File: src/rtl/sterownik_akumulatora.sv
// sterownik_akumulatora: 3-cycle fetch/decode/execute controller for the accumulator datapath.
module sterownik_akumulatora #(
  parameter int ALU_rozm_data = 8,
  parameter int PC_rozm = 5
) (
  input  logic                     clk,
  input  logic                     rst,
  input  logic                     run,
  input  logic [7:0]               instr_in,
  input  logic                     akum_zero,
  output logic [PC_rozm-1:0]       pc,
  output logic [1:0]               alu_op,
  output logic [ALU_rozm_data-1:0] alu_b,
  output logic                     A_ce,
  output logic                     halted
);
  typedef enum logic [1:0] {FETCH, DECODE, EXECUTE, HALT} state_t;
  state_t state, state_nxt;
  logic [7:0] ir;
  logic [2:0] opc;
  logic [PC_rozm-1:0] pc_nxt;
  logic jump;
  assign opc = ir[7:5];
  assign jump = opc == 3'd5 || (opc == 3'd6 && akum_zero);
  always_ff @(posedge clk or posedge rst) begin
    if (rst) begin
      state <= FETCH;
      pc <= '0;
      ir <= '0;
    end else begin
      state <= state_nxt;
      pc <= pc_nxt;
      if (state == DECODE) ir <= instr_in;
    end
  end
  // Outputs depend only on state and IR, so the async reset clears them at once.
  always_comb begin
    state_nxt = state;
    pc_nxt = pc;
    alu_op = 2'b00;
    alu_b = '0;
    A_ce = 1'b0;
    halted = state == HALT;
    case (state)
      FETCH: state_nxt = run ? DECODE : FETCH;
      DECODE: state_nxt = EXECUTE;
      EXECUTE: begin
        state_nxt = opc == 3'd7 ? HALT : FETCH;
        A_ce = opc inside {[3'd1:3'd4]};
        alu_op = A_ce ? 2'(opc - 3'd1) : 2'b00;
        alu_b = ALU_rozm_data'(ir[4:0]);
        pc_nxt = jump ? PC_rozm'(ir[4:0]) : opc == 3'd7 ? pc : pc + 1'b1;
      end
      default: ;
    endcase
  end
endmodule

File: config.mk
export PLATFORM = asap7
export DESIGN_NAME = sterownik_akumulatora
export DESIGN_NICKNAME = d
export VERILOG_FILES = /design/src/rtl/sterownik_akumulatora.sv
export SDC_FILE = /design/constraint.sdc
export NUM_CORES = 1
export LEC_CHECK = 0
export ABC_AREA = 1
export ABC_CLOCK_PERIOD_IN_PS = 280
export BUFFER_PORTS_ARGS = -buffer_cell BUFx2_ASAP7_75t_R
export CORE_ASPECT_RATIO = 0.75
export CORE_UTILIZATION = 45
export CORNER = BC
export CTS_CLUSTER_DIAMETER = 5
export DETAILED_ROUTE_END_ITERATION = 16
export PLACE_DENSITY = 0.72
export SETUP_SLACK_MARGIN = 2.0
export SLEW_MARGIN = 20
export SYNTH_ARGS = -nofsm -noshare
export SYNTH_HDL_FRONTEND = slang
export SYNTH_SLANG_ARGS = --single-unit
File: constraint.sdc
# times in ps, capacitances in fF
create_clock -name clk -period 280 [get_ports clk]
set_input_delay 42 -clock clk [delete_from_list [all_inputs] [get_ports clk]]
set_output_delay 42 -clock clk [all_outputs]
set_load 0.5 [all_outputs]
==> impl_metrics.py, run 1 <==
metrics = {
    "layout": {
        "final_cell_mix": "28 x BUFx2, 15 x DFFASRHQNx1, 15 x TIEHIx1, 14 x INVx1, 14 x NOR2x1",
        "num_antenna_cells": 0,
        "fin_nets": 162,
        "drive_gt1_share_pct": 30.9,
        "mostFrequentLayoutCell": "BUFx2",
        "stdcell_area_um2": 17.5,
        "syn2layout_area_growth_pct": 23.3,
        "postLayoutCoreUtil_pct": 59.4,
    },
    "cts": {
        "ctsRootBufferMaster": "BUFx2",
        "cts_tree": "done",
        "cts.sinks": 15,
        "htreeDepth": 1,
        "cts_setup_buffers": 0,
        "cts.clk_slew.worst_paths_ps": 24,
        "ctsHoldBuffers": 0,
        "cts_buffers": 3,
        "clock_latency_ps": 34,
        "cts.path.max_buffers": 2,
        "ctsResizeCount": 0,
    },
    "power_and_ir_drop": {
        "power_density_nw_per_um2": 34000,
        "power_uw": 596,
        "ir_worst_vdd_v": 0.00558,
        "p_leak_uw": 0.00810,
    },
    "logic_synthesis": {
        "yosys.area.top_type": "DFFASRHQNx1",
        "ys_seq_area_share_pct": 40.0,
        "synth_area_leaders": "DFFASRHQNx1 40%, NOR2x1 8.6%, OAI21x1 6.6%",
        "syn_inst": 110,
        "avgSynthCellArea_um2": 0.129,
        "syn_area_um2": 14.2,
        "synth_top_area_share_pct": 40.0,
        "ys.warnings.count": 1,
        "synth_seq_cells": 15,
        "synth.distinct_cells": 21,
    },
    "sta": {
        "finalSetupTns_ps": 0,
        "period_needed_ps": 233,
        "slew_viol_final": 0,
        "rsz0062_at_grt": "no",
        "fin_crit_sh_pct": 83.4,
        "tightest_slew_ps": 97.0,
        "fin_skew_ps": 3.62,
        "finalHoldViolations": 0,
        "setup_viol": 0,
        "relSlewSlack_pct": 69.7,
        "fmax_mhz": 4280,
    },
    "setup_path": {
        "cp.required_ps": 238,
        "r2r_slack_ps": 91,
        "cpPeakStageDelay_ps": 71,
        "startpoint_type": "flop",
        "cp_max_fo": 9,
        "r2r_end": "pc[0]",
        "cpLargestDelayFamily": "flip-flops",
        "critPathBufInv": 3,
        "path_class": "reg -> out",
        "cp_slowest_cell": "DFFASRHQNx1",
        "crit_chain": "INVx5 > NAND2x2 > INVx1 > OA21x2 > AND2x2 > BUFx2",
        "r2r-start": "state[1]",
        "worstPathArrival_ps": 191,
        "worstSetupEndpointType": "output pin",
        "ff2ff_path_depth": 6,
    },
    "run_status": {
        "outcome": "finished clean",
    },
    "global_routing": {
        "grt_pass1_wl_um": 427,
        "grt_max_degree": 16,
        "grt_pass1_vias": 994,
        "grt_remaining_overflow": 0,
        "track_usage_pct": 5.89,
    },
    "place": {
        "dpl_cell_area_um2": 17.2,
        "dp_hpwl_um": 205,
        "port_buffers": 25,
        "gp_congestion": 0.485,
    },
    "detailed_routing": {
        "ant_nets": 0,
        "drc_errors": 0,
        "wl_um": 256,
        "wl_per_cell_um": 1.40,
        "drtIter0Drc": 0,
        "drtPass1Iterations": 1,
        "dr_wl_m4_um": 25,
        "wl_m3_um": 124,
        "via_per_inst": 5.46,
        "wl_m2_um": 99,
        "vias": 1000,
    },
    "floorplan": {
        "die-width_um": 8.49,
        "core_um2": 29.5,
        "rows": 17,
        "dieArea_um2": 58.3,
        "io_pins": 29,
        "chipHeight_um": 6.87,
        "start_util_pct": 48.1,
    },
    "worst_hold_path": {
        "holdPathStages": 2,
        "hold_path_class": "in -> reg",
        "hp-start": "instr_in[1]",
        "hold_end": "ir[1]",
    },
    "flow_run": {
        "timing.max_cap.violations": 0,
    },
}
## area by class of cell
cell class              instances  area, µm²
clock buffers                   3      0.219
clock inverters                 1     0.0875
fillers                       180       12.0
inverters                      17      0.875
multi-input cells              70       7.04
flip-flops and latches         15       5.69
well taps                      34      0.991
tie cells                      18      0.787
repair buffers                 25       1.82
## state kept, by name (all words and copies together), names as in the netlist
signal	cells
pc	5
ir	8
state	2
## cell usage after synthesis
library cell,instances
OA21x2,4
NOR2x1,14
DFFASRHQNx1,15
INVx2,1
OAI21x1,8
XNOR2x2,2
AND2x2,4
AOI21x1,7
BUFx2,5
NOR3x1,1
AND3x1,7
INVx5,2
NAND2x1,10
TIELOx1,1
OR2x2,1
TIEHIx1,1
XOR2x2,2
BUFx6f,1
INVx1,14
NAND2x2,1
AO21x1,9
## stage by stage
| stage | hold WS (ps) | cells | worst slack (ps) |
|---|---|---|---|
| detailed placement | 51.7 | 179 | 88.2 |
| global placement | 52.4 | 179 | 89.8 |
| floorplan | 46.9 | 126 | 120 |
| global route | 18.3 | 183 | 40.0 |
| CTS | 19.5 | 183 | 47.6 |
| finish | 20.2 | 183 | 46.6 |
## worst max path at each step
stage | from | end | slack (ps) | cells past startpoint
global route | state[1] | alu_op[0] | 40 | 6
floorplan | ir[7] | alu_op[0] | 120 | 4
CTS | state[1] | alu_op[0] | 48 | 6
global placement | state[1] | alu_op[0] | 90 | 6
finish | state[1] | alu_op[0] | 47 | 6
detailed placement | state[1] | alu_op[0] | 88 | 6
## routing by layer
metal / up-vias / part of all wire (%) / GRT usage (%)
M7: - / 0 / 0
M3: 50 / 48 / 11.1
M6: 0 / 0 / 0
M4: 18 / 9.8 / 4.04
M5: 0 / 2.7 / 1.54
M1: 400 / - / -
M2: 532 / 39 / 12.4
## power by group
| part | leakage (µW) | total, µW | internal [µW] | switching [µW] |
|---|---|---|---|---|
| sequential | 0.00175 | 199 | 141 | 57.6 |
| combinational | 0.00616 | 350 | 165 | 184 |
| clock | 0.000196 | 47.0 | 16.8 | 30.2 |
## cells by family after synthesis
kind of cell | Yosys count | share of synthesized area, %
AO/OA/AOI/OAI | 28 | 20.7
other | 2 | 0.616
buffers and inverters | 23 | 9.75
flip-flops | 15 | 40.0
XOR/XNOR | 4 | 4.52
AND/OR/NAND/NOR | 38 | 24.3
(Power assumes the default switching activity.)
==> run 2: changes to the inputs <==
Settings changed: ABC_AREA 1 to 0, ABC_CLOCK_PERIOD_IN_PS 280 to 230, PLACE_DENSITY 0.72 to 0.71.
Clock period 280 ps to 230 ps, I/O delays scaled along.
==> impl_metrics.py, run 2 <==
metrics = {
    "run_status": {
        "outcome": "finished clean",
    },
    "floorplan": {
        "dieArea_um2": 61.2,
        "io_pins": 29,
        "core_um2": 32.3,
        "chipHeight_um": 7.03,
        "die-width_um": 8.71,
        "start_util_pct": 47.0,
        "rows": 18,
    },
    "sta": {
        "rsz0062_at_grt": "no",
        "finalSetupTns_ps": 0,
        "tightest_slew_ps": 92.6,
        "finalHoldViolations": 0,
        "period_needed_ps": 220,
        "fin_skew_ps": 2.10,
        "whs_ps": 14.1,
        "fmax_mhz": 4540,
        "slew_viol_final": 0,
        "relSlewSlack_pct": 71.0,
        "fin_crit_sh_pct": 95.7,
        "setup_viol": 0,
    },
    "global_routing": {
        "grt_pass1_vias": 1050,
        "grt_remaining_overflow": 0,
        "grt_pass1_wl_um": 476,
        "track_usage_pct": 6.02,
        "grt_max_degree": 16,
    },
    "layout": {
        "num_antenna_cells": 0,
        "postLayoutCoreUtil_pct": 56.0,
        "mostFrequentLayoutCell": "BUFx2",
        "largest_reg_flops": 8,
        "top_register": "ir",
        "syn2layout_area_growth_pct": 19.0,
        "final_cell_mix": "28 x BUFx2, 15 x DFFASRHQNx1, 15 x TIEHIx1, 12 x INVx1, 9 x NAND2x1",
        "drive_gt1_share_pct": 37.7,
        "fin_nets": 159,
        "reg.largest.list": "ir (8), pc (5), state (2)",
    },
    "detailed_routing": {
        "via_per_inst": 6.11,
        "vias": 1112,
        "drc_errors": 0,
        "drtPass1Iterations": 2,
        "wl_per_cell_um": 1.58,
        "wl_um": 287,
        "drtIter0Drc": 40,
        "ant_nets": 0,
    },
    "logic_synthesis": {
        "synth_top_area_share_pct": 37.5,
        "async_reset_ff_share_pct": 100,
        "avgSynthCellArea_um2": 0.136,
        "synth_top_cells_by_count": "15 x DFFASRHQNx1, 12 x INVx1, 9 x NAND2x1",
        "synth_area_leaders": "DFFASRHQNx1 37%, OA211x2 6.1%, AOI211x1 5.8%",
        "ys.warnings.count": 1,
        "synth_top_flop_cell": "DFFASRHQNx1",
        "synth_seq_cells": 15,
        "ys_seq_area_share_pct": 37.5,
        "yosys.area.top_type": "DFFASRHQNx1",
        "synthMostInstantiatedCell": "DFFASRHQNx1",
        "syn_area_um2": 15.2,
        "syn_inst": 112,
        "synth.distinct_cells": 27,
    },
    "power_and_ir_drop": {
        "pwr-share-clk_pct": 10.9,
        "p_int_uw": 422,
        "ir_worst_vdd_v": 0.00750,
        "p_sw_uw": 300,
        "power_uw": 722,
        "power_density_nw_per_um2": 40000,
        "p_leak_uw": 0.00861,
        "switching_share_pct": 41.5,
        "power_frac_comb_pct": 52.8,
        "seqPwrFrac_pct": 36.3,
    },
    "setup_path": {
        "worstPathArrival_ps": 186,
        "cp.required_ps": 196,
        "worstSetupEndpointType": "output pin",
        "startpoint_type": "flop",
        "crit_chain": "INVx1 > OR3x4 > AOI21x1 > BUFx2",
        "cp_slowest_cell": "DFFASRHQNx1",
        "path_class": "reg -> out",
        "cpPeakStageDelay_ps": 67,
        "cp_max_fo": 8,
    },
    "cts": {
        "cts.sinks": 15,
        "cts_buffers": 3,
        "cts.path.max_buffers": 2,
        "ctsHoldBuffers": 0,
        "cts_setup_buffers": 0,
        "htreeDepth": 1,
        "clock_latency_ps": 32,
        "cts_tree": "done",
        "ctsResizeCount": 0,
        "ctsRootBufferMaster": "BUFx2",
        "cts.clk_slew.worst_paths_ps": 20,
    },
    "worst_hold_path": {
        "hold_path_class": "in -> reg",
    },
    "place": {
        "dp_hpwl_um": 233,
        "port_buffers": 25,
        "gp_congestion": 0.539,
    },
    "flow_run": {
        "timing.max_cap.violations": 0,
    },
}
[run 2: cell count changes after synthesis, sizes merged, moves of 3 or more]
cell / before / now
AOI21: 7 / 2
OA211: 0 / 8
AND3: 7 / 3
OA21: 4 / 8
OR4: 0 / 3
INV: 17 / 13
AOI211: 0 / 5
NOR2: 14 / 8
AND4: 0 / 4
OAI21: 8 / 0
OR3: 0 / 5
BUF: 6 / 12
[run 2: cells by family (layout without fill, tap and decap cells)]
family / after synthesis / in the layout / synth area share (%)
simple gates: 39 / 39 / 26.0
compound gates: 30 / 30 / 22.9
buf+inv: 25 / 43 / 12.0
flops: 15 / 15 / 37.5
other cells: 2 / 18 / 0.576
xor+xnor: 1 / 1 / 1.06
[run 2: layout make-up]
| cell class | count | area [µm²] |
|---|---|---|
| Inverter | 13 | 0.598 |
| Tie cell | 18 | 0.787 |
| Sequential cell | 15 | 5.69 |
| Timing Repair Buffer | 26 | 1.91 |
| Tap cell | 36 | 1.05 |
| Fill cell | 197 | 14.2 |
| Multi-Input combinational cell | 70 | 7.58 |
| Clock buffer | 4 | 0.452 |
[run 2: power groups by stage]
stage          sequential, µW  combinational [µW]  clock [µW]
2_1_floorplan             203                 411           0
3_3_place_gp              262                 378           0
3_5_place_dp              265                 383           0
4_1_cts                   261                 384        79.5
5_1_grt                   267                 398        81.9
6_report                  262                 381        78.8
[run 2: path summary, 6_finish.rpt]
check	start	end	slack, ps	cells past startpoint
worst max-delay path	ir[5]	alu_op[1]	10	4
worst min-delay path	instr_in[0]	ir[0]	14	2
worst max register to register	state[0]	pc[0]	41	4
worst min register to register	pc[3]	pc[3]	47	1
max in group asynchronous	rst	pc[2]	192	2
min in group asynchronous	rst	ir[6]	20	2
[run 2: worst max-delay path, delay by kind of cell (launching register included)]
family                 cells  cell delay (ps)
and+or+nand+nor            1               39
buffers and inverters      2               38
AOI/OAI and AO/OA          1                9
DFF                        1               67
[run 2: layer usage]
| layer | vias up | wire [µm] | track usage, % |
|---|---|---|---|
| M7 | - | 0 | 0 |
| M6 | 0 | 0 | 0 |
| M5 | 0 | 11 | 2.01 |
| M4 | 18 | 32 | 2.81 |
| M3 | 81 | 138 | 11.5 |
| M2 | 583 | 105 | 13.2 |
| M1 | 430 | - | - |
[run 2: per-stage QoR]
step | area, µm² | setup slack, ps | instances
2_1_floorplan | 15.9 | 67.9 | 128
3_3_place_gp | 17.6 | 47.8 | 178
3_5_place_dp | 17.6 | 45.7 | 178
4_1_cts | 18.1 | 9.94 | 182
5_1_grt | 18.1 | 3.07 | 182
6_report | 18.1 | 9.93 | 182
==> run 3: changes to the inputs <==
Settings changed: RECOVER_POWER from default to 50.
==> impl_metrics.py, run 3 (synthesis results as in run 2) <==
metrics = {
    "sta": {
        "relSlewSlack_pct": 71.1,
        "rsz0062_at_grt": "no",
        "tightest_slew_ps": 92.6,
        "finalHoldViolations": 0,
        "setup_slack_ps": 9.44,
        "period_needed_ps": 221,
        "fin_crit_sh_pct": 95.9,
        "fin_skew_ps": 2.13,
        "slew_viol_final": 0,
        "setup_viol": 0,
        "fmax_mhz": 4530,
        "finalSetupTns_ps": 0,
    },
    "run_status": {
        "outcome": "finished clean",
    },
    "detailed_routing": {
        "wl_per_cell_um": 1.59,
        "wl_um": 289,
        "ant_nets": 0,
        "drtPass1Iterations": 2,
        "drc_errors": 0,
        "via_per_inst": 6.18,
        "drtIter0Drc": 42,
        "vias": 1124,
    },
    "setup_path": {
        "cp.required_ps": 196,
        "crit_chain": "INVx1 > OR3x4 > AOI21x1 > BUFx2",
        "worstPathArrival_ps": 186,
        "cp_slowest_cell": "DFFASRHQNx1",
        "path_class": "reg -> out",
        "r2r-start": "state[0]",
        "cp_max_fo": 8,
        "crit_start": "ir[5]",
        "cpPeakStageDelay_ps": 67,
        "startpoint_type": "flop",
        "worstSetupEndpointType": "output pin",
    },
    "global_routing": {
        "grt_max_degree": 16,
        "grt_util_m3_pct": 11.5,
        "grt_pass1_vias": 1050,
        "track_usage_pct": 6.02,
        "grt_pass1_wl_um": 476,
        "grt.busiest_layer": "M2",
        "grt_use_m4_pct": 2.81,
        "grt_util_m2_pct": 13.2,
        "grt_remaining_overflow": 0,
    },
    "layout": {
        "fin_nets": 159,
        "num_antenna_cells": 0,
        "reg.largest.list": "ir (8), pc (5), state (2)",
        "mostFrequentLayoutCell": "BUFx2",
        "final_cell_mix": "29 x BUFx2, 15 x DFFASRHQNx1, 15 x TIEHIx1, 12 x INVx1, 9 x NAND2x1",
        "largest_reg_flops": 8,
        "fillers": 198,
        "drive_gt1_share_pct": 37.7,
        "postLayoutCoreUtil_pct": 55.9,
        "stdcell_area_um2": 18.1,
        "syn2layout_area_growth_pct": 18.9,
        "top_register": "ir",
    },
    "worst_hold_path": {
        "hold_path_class": "in -> reg",
        "hp-start": "instr_in[0]",
    },
    "place": {
        "port_buffers": 25,
        "dp_slack_ps": 45.7,
        "gp_congestion": 0.539,
        "dp_hpwl_um": 233,
        "dpl_cell_area_um2": 17.6,
    },
    "cts": {
        "htreeDepth": 1,
        "ctsRootBufferMaster": "BUFx2",
        "cts.clk_slew.worst_paths_ps": 20,
        "cts_setup_buffers": 0,
        "cts_buffers": 3,
        "cts.sinks": 15,
        "ctsHoldBuffers": 0,
        "cts_tree": "done",
        "cts.path.max_buffers": 2,
        "clock_latency_ps": 32,
        "ctsResizeCount": 0,
    },
    "power_and_ir_drop": {
        "p_leak_uw": 0.00859,
        "ir_worst_vdd_v": 0.00756,
        "power_density_nw_per_um2": 40000,
        "power_uw": 722,
    },
    "floorplan": {
        "die-width_um": 8.71,
        "dieArea_um2": 61.2,
        "chipHeight_um": 7.03,
        "rows": 18,
        "core_um2": 32.3,
        "start_util_pct": 47.0,
        "io_pins": 29,
    },
    "flow_run": {
        "timing.max_cap.violations": 0,
    },
}
[run 3: cell type report]
| cell class | count | area [µm²] | share of cell area [%] |
|---|---|---|---|
| repair buffers | 26 | 1.90 | 10.5 |
| well taps | 36 | 1.05 | 5.82 |
| tie cells | 18 | 0.787 | 4.36 |
| clock buffers | 4 | 0.452 | 2.50 |
| inverters | 13 | 0.598 | 3.31 |
| flip-flops and latches | 15 | 5.69 | 31.5 |
| multi-input cells | 70 | 7.58 | 42.0 |
[run 3: worst max-delay path, delay by kind of cell, from the launching register on]
kind	cells	cell delay (ps)
AND/OR/NAND/NOR	1	39
AO/OA/AOI/OAI	1	9
buffers and inverters	2	38
flip-flops	1	67
[run 3: path summary, 6_finish.rpt]
check / end / slack, ps / depth (start not counted)
hold reg to reg: pc[3] / 47 / 1
min in group asynchronous: ir[6] / 19 / 2
max in group asynchronous: pc[2] / 193 / 2
setup / recovery: alu_op[1] / 9 / 4
hold / removal: ir[0] / 14 / 2
setup reg to reg: pc[0] / 41 / 4
[run 3: per-stage QoR]
| stage | std cells | hold WS, ps |
|---|---|---|
| 3_5_place_dp | 178 | 48.0 |
| 5_1_grt | 182 | 12.6 |
| 6_report | 182 | 13.9 |
| 3_3_place_gp | 178 | 47.4 |
| 4_1_cts | 182 | 13.7 |
| 2_1_floorplan | 128 | 39.4 |
[run 3: per-layer routing]
layer | routed length [µm] | vias up
M1 | - | 430
M2 | 108 | 595
M3 | 140 | 83
M4 | 29 | 16
M5 | 10 | 0
M6 | 0 | 0
M7 | 0 | -
[run 3: where the power goes]
group	switching [µW]	internal (µW)	total [µW]
Sequential	93.0	169	262
Combinational	175	205	381
Clock	32.2	46.8	79.1
Total	301	421	722
